### src/rtl/ora_misr.sv
// ---------------------------------------------------------------------------
// ora_misr -- output response analyser built on an 8-bit MISR.
//
// Compacts N_PATTERNS response bytes into a signature and compares that
// signature against golden_sig once the run is over. The MISR uses the same
// feedback polynomial as the pattern generator (taps 7,5,4,3).
//
// Ports
//   clk          sole clock, rising edge
//   reset        synchronous, active-high
//   start        single-cycle request to begin a run (accepted in IDLE/DONE)
//   data_valid   data_in carries a response sample this cycle
//   data_in      response byte from the SPI path under test
//   golden_sig   expected signature, held stable from start until done
//   signature    current MISR contents
//   pattern_cnt  samples accepted in the current run
//   busy         high in RUN and CHECK
//   done         high in DONE
//   pass / fail  compare result, valid while done (both low otherwise)
// ---------------------------------------------------------------------------
module ora_misr #(
  parameter logic [7:0] SEED       = 8'hFF,
  parameter int         N_PATTERNS = 255    // legal range 1..255
) (
  input  logic       clk,
  input  logic       reset,
  input  logic       start,
  input  logic       data_valid,
  input  logic [7:0] data_in,
  input  logic [7:0] golden_sig,
  output logic [7:0] signature,
  output logic [7:0] pattern_cnt,
  output logic       busy,
  output logic       done,
  output logic       pass,
  output logic       fail
);

  typedef enum logic [1:0] {IDLE, RUN, CHECK, DONE} state_t;

  // Count value of the final sample of a run.
  localparam logic [7:0] LAST_CNT = 8'(N_PATTERNS - 1);

  state_t     state, state_nxt;
  logic       load_seed;   // start accepted: reload seed, clear result
  logic       accept;      // sample compacted this edge
  logic       do_check;    // latch the compare result this edge
  logic       fb;
  logic [7:0] next_sig;

  // MISR step: shift left, feedback into bit 0, response byte XORed in.
  assign fb       = signature[7] ^ signature[5] ^ signature[4] ^ signature[3];
  assign next_sig = {signature[6:0], fb} ^ data_in;

  assign busy = (state == RUN) || (state == CHECK);
  assign done = (state == DONE);

  // State register.
  // NOTE: sequential state is written with non-blocking assignments only, so
  // every flop samples values from before the edge regardless of block order.
  always_ff @(posedge clk) begin
    if (reset) state <= IDLE;
    else       state <= state_nxt;
  end

  // Next-state and datapath control.
  // NOTE: every output of this block is given a default first; a path that
  // left one unassigned would infer a latch.
  always_comb begin
    state_nxt = state;
    load_seed = 1'b0;
    accept    = 1'b0;
    do_check  = 1'b0;
    unique case (state)
      // A restart from DONE behaves exactly like a start from IDLE. Any
      // data_valid in the same cycle is dropped in favour of the seed load.
      IDLE, DONE: begin
        if (start) begin
          load_seed = 1'b1;
          state_nxt = RUN;
        end
      end
      // start is ignored here; the run is never restarted mid-flight.
      RUN: begin
        if (data_valid) begin
          accept = 1'b1;
          if (pattern_cnt == LAST_CNT) state_nxt = CHECK;
        end
      end
      CHECK: begin
        do_check  = 1'b1;
        state_nxt = DONE;
      end
      default: state_nxt = IDLE;
    endcase
  end

  // Datapath. pass/fail are cleared on every start and only set when leaving
  // CHECK, so they can only be high while in DONE.
  always_ff @(posedge clk) begin
    if (reset) begin
      signature   <= SEED;
      pattern_cnt <= 8'd0;
      pass        <= 1'b0;
      fail        <= 1'b0;
    end else if (load_seed) begin
      signature   <= SEED;
      pattern_cnt <= 8'd0;
      pass        <= 1'b0;
      fail        <= 1'b0;
    end else if (accept) begin
      signature   <= next_sig;
      pattern_cnt <= pattern_cnt + 8'd1;
    end else if (do_check) begin
      pass        <= (signature == golden_sig);
      fail        <= (signature != golden_sig);
    end
  end

endmodule

### config.mk
export PLATFORM = asap7
export DESIGN_NAME = ora_misr
export DESIGN_NICKNAME = d
export VERILOG_FILES = /design/src/rtl/ora_misr.sv
export SDC_FILE = /design/constraint.sdc
export NUM_CORES = 1
export LEC_CHECK = 0
export BUFFER_PORTS_ARGS = -buffer_cell BUFx4_ASAP7_75t_R
export CORE_ASPECT_RATIO = 2
export CORE_MARGIN = 2
export CORE_UTILIZATION = 50
export CORNER = TC
export CTS_CLUSTER_DIAMETER = 30
export DETAILED_ROUTE_END_ITERATION = 16
export GPL_TIMING_DRIVEN = 0
export PLACE_DENSITY_LB_ADDON = 0.25
export SYNTH_ARGS = -nofsm -noshare
export SYNTH_HDL_FRONTEND = slang
export SYNTH_SLANG_ARGS = --single-unit
### constraint.sdc
# times in ps, capacitances in fF
create_clock -name clk -period 335 [get_ports clk]
set_input_delay 16.75 -clock clk [delete_from_list [all_inputs] [get_ports clk]]
set_output_delay 16.75 -clock clk [all_outputs]
set_load 1 [all_outputs]
# ---- After elaboration in Yosys (flattened, before gate mapping)
# Index checks and enable logic that the tools add are counted.
dict set report totals {
  reg_bits 20
  in_bits 20
  elab_cells 35
}
dict set report op_classes {
  n_addsub 1
  n_eq_ne 9
  n_mux 9
  n_bitwise 5
  n_reduce_logical 6
}
# cell count
set op_table {}
lappend op_table {{8-bit by 1-bit adder with 8-bit output (second input constant)} 1}
lappend op_table {{8-bit equality test} 1}
lappend op_table {{8-bit equality test (second input constant)} 1}
lappend op_table {{8-bit != test} 1}
lappend op_table {{8-bit bitwise XOR} 1}
lappend op_table {{2-bit two-way mux} 3}
lappend op_table {{2-bit case mux with 3 select lines} 1}
lappend op_table {{1-bit two-way mux} 5}
lappend op_table {{2-bit equality test (second input constant)} 2}
lappend op_table {{2-bit != test (second input constant)} 2}
lappend op_table {{2-bit OR reduction} 2}
lappend op_table {{3-bit AND reduction} 1}
lappend op_table {{1-bit bitwise XOR} 3}
lappend op_table {{2-bit by 1-bit equality test with 1-bit output (second input constant)} 1}
lappend op_table {{2-bit logical NOT} 1}
lappend op_table {{2-bit by 1-bit != test with 1-bit output (second input constant)} 1}
lappend op_table {{2-bit AND reduction} 1}
lappend op_table {{1-bit logical OR} 1}
lappend op_table {{1-bit NOT} 1}

# ---- Logic depth before layout (Yosys ltp)
# Gate-level depths: netlist of the first run.
dict set report depth {
  ltp_word 4
  mapped_depth 6
  mapped_depth_nobuf 4
}

# ---- Worst setup path before layout of the first run
# Ideal clock, no wire load.
dict set report synth_path {
  kind {flip-flop to flip-flop}
  from {reg pattern_cnt[4]}
  to {reg state[1]}
  setup_time_ps 20.8
  t_arrival_ps 200.7
  required_ps 314.2
  path_slack_ps 113.5
  stages_incl_launch_ff 5
  n_path_buf 0
  cell_sequence {DFFHQNx1 > OR4x1 > OR5x1 > OA211x2 > OAI21x1}
}
dict set report synth_between {
  elab_chain_cells 3
}
# item line
set synth_lines {}
lappend synth_lines {{from (decl)} 32} ;# output logic [7:0] pattern_cnt,
lappend synth_lines {{from (signal assigned)} 113} ;# pattern_cnt <= pattern_cnt + 8'd1;
lappend synth_lines {{8-bit equality test} 87} ;# if (pattern_cnt == LAST_CNT) state_nxt = CHECK;
lappend synth_lines {{2-bit by 1-bit != test with 1-bit output (no line)} -}
lappend synth_lines {{3-bit AND reduction (no line)} -}
lappend synth_lines {{to (signal assigned)} 63} ;# else state <= state_nxt;
lappend synth_lines {{to (decl)} 44} ;# state_t state, state_nxt;
# Every way passes these cells.
# A chain may end at the register's enable or synchronous reset.

# ---- Worst setup path in the final report of the first run
# Same ends and word-level chain as after synthesis.

==> out/metrics.cfg, run 1 <==
[power]
comb_power_share_pct = 40.4
total_power_uw = 199
p_leak_nw = 22.7
p_seq_share_pct = 42.4
clock_power_share_pct = 17.2
switching_share_pct = 30.2
ir_worst_vdd_mv = 2.58
p_per_area_mw_per_mm2 = 8610
p_sw_uw = 60.1
internal-power_uw = 138

[cells_and_area]
fin_area_sq_um = 23.1
diodes = 0
seq_area_sq_um = 5.83
multi_input_area_sq_um = 9.45
fin_util_pct = 72.7
area_delta_synth_final_pct = 36.1
instances_no_fill = 237
finalNetCount = 200
fill_cells = 168
drive_above_1_share_pct = 54.7

[floorplanning]
die_width_microns = 8.12
io-pin-count = 40
dieHeight_microns = 12.2
rows = 29
start_util_pct = 53.4
coreArea_sq_um = 31.7
dieArea_sq_um = 99.3

[run_status]
status = finished clean

[worst_setup_path]
path_class = reg -> reg
path_buf_inv = 0
path_delay_family = simple AND/OR/NAND/NOR gates
critPathArrivalTime_ps = 272
cp.depth = 4
timing.rr.end = state[1]$_SDFFE_PP0P_
crit_chain = OR4x1 > OR5x1 > OA211x2 > OAI21x1
cp.required_ps = 370
setup.worst_path.end = state[1]$_SDFFE_PP0P_
cp_slowest_cell = DFFHQNx1
reg2reg_from = pattern_cnt[4]$_SDFFE_PP0P_
crit_start = pattern_cnt[4]$_SDFFE_PP0P_
cp-end-kind = register
critPathMaxStageDelay_ps = 72
crit_path_start_kind = register
cp_max_fo = 4
ff2ff_setup_slack_ps = 97
reg2regPathDepth = 4

[clock_tree]
ctsResizeCount = 0
numCtsBuffers = 3
root_buffer = BUFx2
cts_tree = done
clk_pin_slew_ps = 39
clockBufferDepth = 2
postCtsHoldBufs = 2
cts.sinks = 20
cts_setup_buffers = 0
clock_latency_ps = 48
h-tree-depth = 1

[route]
post_drt_wl_per_cell_microns = 1.63
drc = 0
vias = 1277
drt-initial-drc-count = 16
vias_per_cell = 5.39
drt-pass1-iter-count = 2
totalWireLength_microns = 387
ant_nets = 0

[synthesis]
synth_nets = 154
synth.cell_area_sq_um = 16.9
avgSynthCellArea_sq_um = 0.126
ys_warn_count = 1
ys_seq_elements = 20
ys_seq_area_share_pct = 34.4
syn_inst = 134
ys_types = 28

[timing]
slew-limit-headroom_pct = 79.8
setup_violations = 0
timing.fmax_ghz = 4.21
post-route-period-util_pct = 71.0
finalHoldViolCount = 0
holdWs_ps = 11.0
tns_ps = 0
slew_violations = 0
fin_skew_ps = 5.01
period_minus_slack_ps = 238
fin_ws_ps = 97.3
rsz0062_at_grt = no
max_slew.worst_pin.slew_ps = 64.7

[grt]
grt_pass1_wl_microns = 637
grt_pass1_vias = 1349
grt_remaining_overflow = 0
track_usage_pct = 4.88
grt_max_degree = 13

[placement]
place_hpwl_microns = 337
place_inst = 231
placed_cell_area_sq_um = 22.6
place_ws_ps = 100
finalWeightedCongestion = 0.537
port_buffers = 39

[min_path]
worstHoldPathType = in -> reg

[run]
maxCapViolations = 0

final cells by class:
cell class	instances	share of cell area (%)
Multi-Input combinational cell	85	41.0
Sequential cell	20	25.3
Timing Repair Buffer	41	17.9
Tap cell	58	7.34
Inverter	25	5.00
Buffer	4	2.21
Clock buffer	3	0.949
Clock inverter	1	0.316
Yosys cell counts (all sizes together):
| library cell | instances | area share [%] |
|---|---|---|
| AND2 | 16 | 8.3 |
| AND3 | 6 | 3.1 |
| AND4 | 1 | 0.60 |
| AND5 | 2 | 1.4 |
| AO21 | 9 | 4.7 |
| AO222 | 1 | 1.0 |
| AOI21 | 2 | 1.4 |
| BUF | 4 | 3.0 |
| DFFHQN | 20 | 34 |
| INV | 25 | 6.8 |
| NOR2 | 1 | 0.52 |
| NOR3 | 1 | 0.95 |
| OA21 | 6 | 3.6 |
| OA211 | 3 | 2.1 |
| OA22 | 1 | 0.86 |
| OAI21 | 2 | 1.4 |
| OR2 | 2 | 1.0 |
| OR3 | 10 | 5.2 |
| OR4 | 2 | 1.2 |
| OR5 | 2 | 1.4 |
| XNOR2 | 13 | 12 |
| XOR2 | 5 | 4.7 |
flip-flops by register name, summed over array words and instances (netlist names):
| register | cells |
|---|---|
| pattern_cnt | 8 |
| signature | 8 |
| pass | 1 |
| state | 2 |
| fail | 1 |
worst min path at each step:
stage	from	endpoint	cells after the start
finish	reset	state[0]$_SDFFE_PP0P_	4
global route	reset	state[0]$_SDFFE_PP0P_	4
CTS	reset	state[0]$_SDFFE_PP0P_	4
detailed placement	reset	state[0]$_SDFFE_PP0P_	3
global placement	reset	state[0]$_SDFFE_PP0P_	3
floorplan	reset	state[0]$_SDFFE_PP0P_	2
worst min-delay path: stages:
cell,delay (ps)
BUFx2,13
BUFx4,24
INVx1,8
OA21x2,15
routing by layer:
layer	wire (microns)	vias up	track usage, %
M4	42	20	3.02
M7	0	-	0
M1	-	526	-
M5	23	0	2.11
M3	202	59	10.9
M6	0	0	0
M2	118	672	7.60
placed cells by master (no fill, tap or decap):
| cell | n |
|---|---|
| XOR2x2 | 5 |
| INVx2 | 1 |
| XNOR2x1 | 1 |
| BUFx3 | 2 |
| NOR3x1 | 1 |
| INVx1 | 23 |
| OR3x1 | 10 |
| OR4x1 | 2 |
| BUFx2 | 6 |
| BUFx4 | 39 |
| OAI21x1 | 2 |
| AND3x1 | 6 |
| OA21x2 | 6 |
| AO222x2 | 1 |
| OA211x2 | 3 |
| OA22x2 | 1 |
| AO21x2 | 1 |
| XNOR2x2 | 12 |
| AND2x2 | 16 |
| INVx3 | 1 |
| OR5x1 | 2 |
| AOI21x1 | 2 |
| NOR2x1 | 1 |
| AND4x1 | 1 |
| AO21x1 | 8 |
| DFFHQNx1 | 20 |
| AND5x1 | 2 |
| INVx4 | 1 |
| OR2x2 | 2 |
| BUFx12f | 1 |
power groups by stage:
stage | clock, mW | combinational [mW] | sequential, mW
finish | 0.0342 | 0.0802 | 0.0842
global placement | 0 | 0.0787 | 0.0874
detailed placement | 0 | 0.0801 | 0.0875
CTS | 0.0342 | 0.0808 | 0.0842
global route | 0.0357 | 0.0841 | 0.0845
floorplan | 0 | 0.0587 | 0.0867
cells by family after synthesis:
family,after synthesis,synth area share [%]
AND/OR/NAND/NOR,43,23.6
flip-flops,20,34.4
buffers and inverters,29,9.81
AO/OA/AOI/OAI,24,15.1
XOR/XNOR,18,17.1
Power figures use the tool's default switching activity.
==> run 2, diff against run 1 <==
--- a/config.mk
+++ b/config.mk
@@ -5,10 +5,11 @@
 export SDC_FILE = /design/constraint.sdc
 export NUM_CORES = 1
 export LEC_CHECK = 0
+export ABC_AREA = 1
 export BUFFER_PORTS_ARGS = -buffer_cell BUFx4_ASAP7_75t_R
 export CORE_ASPECT_RATIO = 2
 export CORE_MARGIN = 2
-export CORE_UTILIZATION = 50
+export CORE_UTILIZATION = 48
 export CORNER = TC
 export CTS_CLUSTER_DIAMETER = 30
 export DETAILED_ROUTE_END_ITERATION = 16
==> constraint.sdc (replaced) <==
# times in ps, capacitances in fF
create_clock -name clk -period 200 [get_ports clk]
set_input_delay 10 -clock clk [delete_from_list [all_inputs] [get_ports clk]]
set_output_delay 10 -clock clk [all_outputs]
set_load 1 [all_outputs]
==> run 2 against run 1 <==
The run now ends with negative setup slack unresolved. Area after synthesis is 9.8% higher. Clock power is 48% higher. Global-route usage decreased by 0.51 points. Non-clock buffer count increased by 18. Maximum frequency up 8.9%. First-iteration DRC count up 31%. Register-to-register slack got worse by 120 ps. Count of clock-buffer cells in the layout unchanged. Design area grew 18%. Utilization grew 0.40 points. Largest cell class unchanged.
==> out/metrics.cfg, run 2 <==
[worst_setup_path]
cp_max_fo = 5
path_class = reg -> reg
cp.required_ps = 239
crit_path_start_kind = register
cp-end-kind = register
ff2ff_setup_slack_ps = -18
critPathArrivalTime_ps = 257

[synthesis]
synth_most_common_cell = INVx1
synth_area_leaders = DFFHQNx1 (31%), XNOR2x2 (13%), NOR2x1 (10%)
ys_warn_count = 1
syn_inst = 148
synth.cell_area_sq_um = 18.6
synthSimpleGateAreaFrac_pct = 27.3
yosys-top-cells-count = INVx1 (25), NOR2x1 (22), DFFHQNx1 (20)
synth_adder_area_share_pct = 0
ys_types = 21
ys_seq_elements = 20
avgSynthCellArea_sq_um = 0.126
synth_ff_type = DFFHQNx1
ys_seq_area_share_pct = 31.3
synth_nets = 168
synthXorXnorAreaFrac_pct = 17.2
synth_comb_area_leader = simple AND/OR/NAND/NOR gates
synth_top_area_cell = DFFHQNx1
async_reset_ff_share_pct = 0
synth_compound_gate_area_share_pct = 14.7
yosys.area.top_type_share_pct = 31.3

[power]
p_per_area_mw_per_mm2 = 12600
total_power_uw = 343
p_leak_nw = 26.9
ir_worst_vdd_mv = 4.27

[timing]
slew_violations = 0
holdWs_ps = 6.64
rsz0062_at_grt = yes
fin_skew_ps = 4.11
period_minus_slack_ps = 218
tns_ps = -209
finalHoldViolCount = 0
max_slew.worst_pin.slew_ps = 53.6
timing.fmax_ghz = 4.58
fin_ws_ps = -18.3
setup_violations = 19
post-route-period-util_pct = 109
slew-limit-headroom_pct = 83.3

[grt]
grt_pass1_vias = 1396
grt_max_degree = 11
grt_remaining_overflow = 0
track_usage_pct = 4.38
grt_pass1_wl_microns = 603

[clock_tree]
root_buffer = BUFx2
clk_pin_slew_ps = 34
numCtsBuffers = 3
cts.sinks = 20
cts_tree = done
h-tree-depth = 1
clock_latency_ps = 46
clockBufferDepth = 2

[cells_and_area]
fin_area_sq_um = 27.3
drive_above_1_share_pct = 51.4
layout_commonest_cell = BUFx4
instances_no_fill = 274
final_cell_mix = BUFx4 (39), INVx1 (23), NOR2x1 (20), DFFHQNx1 (20), XNOR2x2 (15)
top_regs = pattern_cnt x8, signature x8, state x2
fin_util_pct = 73.1
diodes = 0
finalNetCount = 232
area_delta_synth_final_pct = 46.6

[route]
m3_length_microns = 190
drc = 0
vias = 1315
vias_per_cell = 4.80
post_drt_wl_per_cell_microns = 1.36
drt-pass1-iter-count = 2
wl_m2_microns = 125
drt-initial-drc-count = 21
totalWireLength_microns = 373
ant_nets = 0
m4_length_microns = 33

[min_path]
worstHoldPathType = in -> reg

[floorplanning]
start_util_pct = 49.8
coreArea_sq_um = 37.3
dieHeight_microns = 12.8
die_width_microns = 8.40
io-pin-count = 40
dieArea_sq_um = 108
rows = 32

[placement]
place_ws_ps = -47.4
placed_cell_area_sq_um = 24.8
place_hpwl_microns = 299
port_buffers = 39
finalWeightedCongestion = 0.493
place_inst = 251

[run_status]
status = complete, but fails checks
violations = negative setup slack

[run]
maxCapViolations = 0

## run 2: path summary, 6_finish.rpt
path | start | to | cells after the start
worst max-delay path | state[0]$_SDFFE_PP0P_ | pattern_cnt[1]$_SDFFE_PP0P_ | 6
worst min-delay path | reset | state[0]$_SDFFE_PP0P_ | 4
worst max register to register | state[0]$_SDFFE_PP0P_ | pattern_cnt[1]$_SDFFE_PP0P_ | 6
worst min register to register | fail$_SDFFE_PP0P_ | fail$_SDFFE_PP0P_ | 2
## run 2: routing by layer
metal	vias to the layer above	track usage (%)	part of all wire, %
M7	-	0	0
M6	0	0	0
M1	570	-	-
M3	55	9.24	51
M2	667	7.63	34
M4	23	2.22	8.8
M5	0	2.16	6.4
## run 2: logic make-up after synthesis
| group | count (synthesis) |
|---|---|
| simple gates | 51 |
| buf+inv | 30 |
| compound gates | 27 |
| xor+xnor | 20 |
| flops | 20 |
## run 2: power breakdown
| group | internal (mW) | switching [mW] | leakage [nW] |
|---|---|---|---|
| sequential | 0.130 | 0.00686 | 4.35 |
| clock | 0.0157 | 0.0349 | 0.205 |
| combinational | 0.0900 | 0.0660 | 22.3 |
## run 2: worst max-delay path, stage by stage (launching register included)
cell and delay, ps:
DFFHQNx1 61, BUFx3 25, XOR2x2 37, OAI21x1 19, INVx4 18, BUFx12f 21, AND3x2 27
## run 2: cell type report
type / instances / area [sq um]
inverter: 26 / 1.24
clock buffer: 3 / 0.219
multi-input combinational: 98 / 11.5
sequential: 20 / 5.83
buffer: 4 / 0.671
tap: 64 / 1.87
timing repair buffer: 59 / 5.98
fill: 218 / 10.0
## run 2: repair_timing
item,CTS,global route
hold buffers,3,0
hold endpoints to repair,2,0
pin swaps,5,3
cloned,1,1
setup buffers,11,4
endpoints found under the setup margin,18,21
gates resized for setup,8,5
==> run 3, diff against run 2 <==
--- a/config.mk
+++ b/config.mk
@@ -7,10 +7,12 @@
 export LEC_CHECK = 0
 export ABC_AREA = 1
 export BUFFER_PORTS_ARGS = -buffer_cell BUFx4_ASAP7_75t_R
+export CAP_MARGIN = 25
 export CORE_ASPECT_RATIO = 2
 export CORE_MARGIN = 2
-export CORE_UTILIZATION = 48
+export CORE_UTILIZATION = 49
 export CORNER = TC
+export CTS_BUF_LIST = BUFx2_ASAP7_75t_R
 export CTS_CLUSTER_DIAMETER = 30
 export DETAILED_ROUTE_END_ITERATION = 16
 export GPL_TIMING_DRIVEN = 0
==> run 3 against run 2 <==
The flow still finishes with violations (negative setup slack). Critical endpoint is now pattern_cnt[5]$_SDFFE_PP0P_. Clock skew down 0.32 ps. Wire length up 8.8%. Final cell count down 1.8%. Largest cell class unchanged. Sequential power about the same. First-iteration DRC count down 24%. Largest power group unchanged.
==> out/metrics.cfg, run 3 (same netlist as run 2, synthesis figures left out) <==
[clock_tree]
clk_pin_slew_ps = 36
h-tree-depth = 1
clockBufferDepth = 2
clock_latency_ps = 48
cts_tree = done
root_buffer = BUFx2
cts.sinks = 20
numCtsBuffers = 3

[timing]
post-route-period-util_pct = 108
fin_skew_ps = 3.78
slew_violations = 0
tns_ps = -150
setup_violations = 20
timing.fmax_ghz = 4.64
rsz0062_at_grt = yes
max_slew.worst_pin.slew_ps = 54.9
period_minus_slack_ps = 216
finalHoldViolCount = 0
fin_ws_ps = -15.6
slew-limit-headroom_pct = 82.8

[worst_setup_path]
cp.depth = 6
reg2regPathDepth = 6
path_buf_inv = 2
path_class = reg -> reg
cp_max_fo = 5
cp_slowest_cell = DFFHQNx1
path_delay_family = flip-flops
critPathMaxStageDelay_ps = 58
cp.required_ps = 237
cp-end-kind = register
crit_path_start_kind = register
critPathArrivalTime_ps = 253
crit_chain = BUFx6f > XOR2x2 > OAI21x1 > BUFx3 > AO21x1 > NOR2x1

[route]
drt-pass1-iter-count = 2
wl_m2_microns = 125
m4_length_microns = 40
drt-initial-drc-count = 16
vias_per_cell = 4.92
drc = 0
post_drt_wl_per_cell_microns = 1.51
ant_nets = 0
m3_length_microns = 219
totalWireLength_microns = 406
vias = 1324

[cells_and_area]
finalNetCount = 228
top_regs = pattern_cnt x8, signature x8, state x2
final_cell_mix = BUFx4 (39), INVx1 (23), NOR2x1 (20), DFFHQNx1 (20), XNOR2x2 (15)
fin_util_pct = 75.5
area_delta_synth_final_pct = 45.0
diodes = 0
drive_above_1_share_pct = 50.2
fill_cells = 175
layout_commonest_cell = BUFx4

[floorplanning]
coreArea_sq_um = 35.7
dieArea_sq_um = 106
io-pin-count = 40
rows = 31
dieHeight_microns = 12.7
die_width_microns = 8.36
start_util_pct = 52.1

[power]
p_per_area_mw_per_mm2 = 12700
ir_worst_vdd_mv = 5.18
p_leak_nw = 26.3

[min_path]
worstHoldPathType = in -> reg
holdPathStages = 4

[run_status]
status = complete, but fails checks
violations = negative setup slack

[grt]
track_usage_pct = 4.98
grt_remaining_overflow = 0
grt_max_degree = 12
grt_pass1_vias = 1472
grt_pass1_wl_microns = 675

[placement]
place_hpwl_microns = 336
port_buffers = 39
finalWeightedCongestion = 0.511

[run]
maxCapViolations = 0

run 3: changes by cell type in the layout (fill, tap and decap cells not counted), sizes merged:
cell  change
BUF       -4
INV       +1
run 3: tightest hold or removal path: stages:
cell	delay, ps
BUFx2	13
BUFx4	22
BUFx2	17
AOI21x1	7
run 3: repair_timing:
item,in CTS,in global routing
pin swaps,4,3
endpoints found under the setup margin,18,21
cloned,1,0
hold endpoints to repair,2,0
hold buffers,3,0
setup buffers,12,0
resized for setup,11,3
run 3: path summary, 6_finish.rpt:
kind,start,to,slack (ps)
setup reg to reg,state[1]$_SDFFE_PP0P_,pattern_cnt[5]$_SDFFE_PP0P_,-16
hold / removal,reset,state[1]$_SDFFE_PP0P_,2
setup / recovery,state[1]$_SDFFE_PP0P_,pattern_cnt[5]$_SDFFE_PP0P_,-16
hold reg to reg,fail$_SDFFE_PP0P_,fail$_SDFFE_PP0P_,65
run 3: cell type report:
class,count,area (sq um),share of cell area [%]
Clock buffer,3,0.219,0.811
Clock inverter,1,0.0583,0.216
Buffer,4,0.700,2.59
Multi-Input combinational cell,98,11.5,42.7
Inverter,26,1.21,4.49
Sequential cell,20,5.83,21.6
Tap cell,62,1.81,6.70
Timing Repair Buffer,55,5.63,20.9
run 3: per-layer routing:
metal | up-vias | GRT usage, % | part of all wire (%)
M1 | 563 | - | -
M2 | 690 | 7.99 | 31
M3 | 55 | 11.1 | 54
M4 | 16 | 2.78 | 9.9
M5 | 0 | 2.21 | 5.2
M6 | 0 | 0 | 0
M7 | - | 0 | 0
run 3: stage by stage:
stage               hold WS, ps  instances  worst slack [ps]  area [sq um]  power, mW
CTS                        2.58        269             -15.2          26.8      0.342
global route              0.988        269             -20.2          27.0      0.354
floorplan                  4.71        148             -31.2          18.9      0.234
finish                     2.30        269             -15.6          27.0      0.342
detailed placement         29.9        249             -51.4          24.7      0.266
global placement           28.7        249             -46.4          24.7      0.264
run 3: power breakdown:
part / internal, mW / switching (mW) / total [mW] / leakage (nW)
combinational: 0.0854 / 0.0642 / 0.150 / 21.7
clock: 0.0169 / 0.0386 / 0.0555 / 0.256
sequential: 0.130 / 0.00762 / 0.137 / 4.35
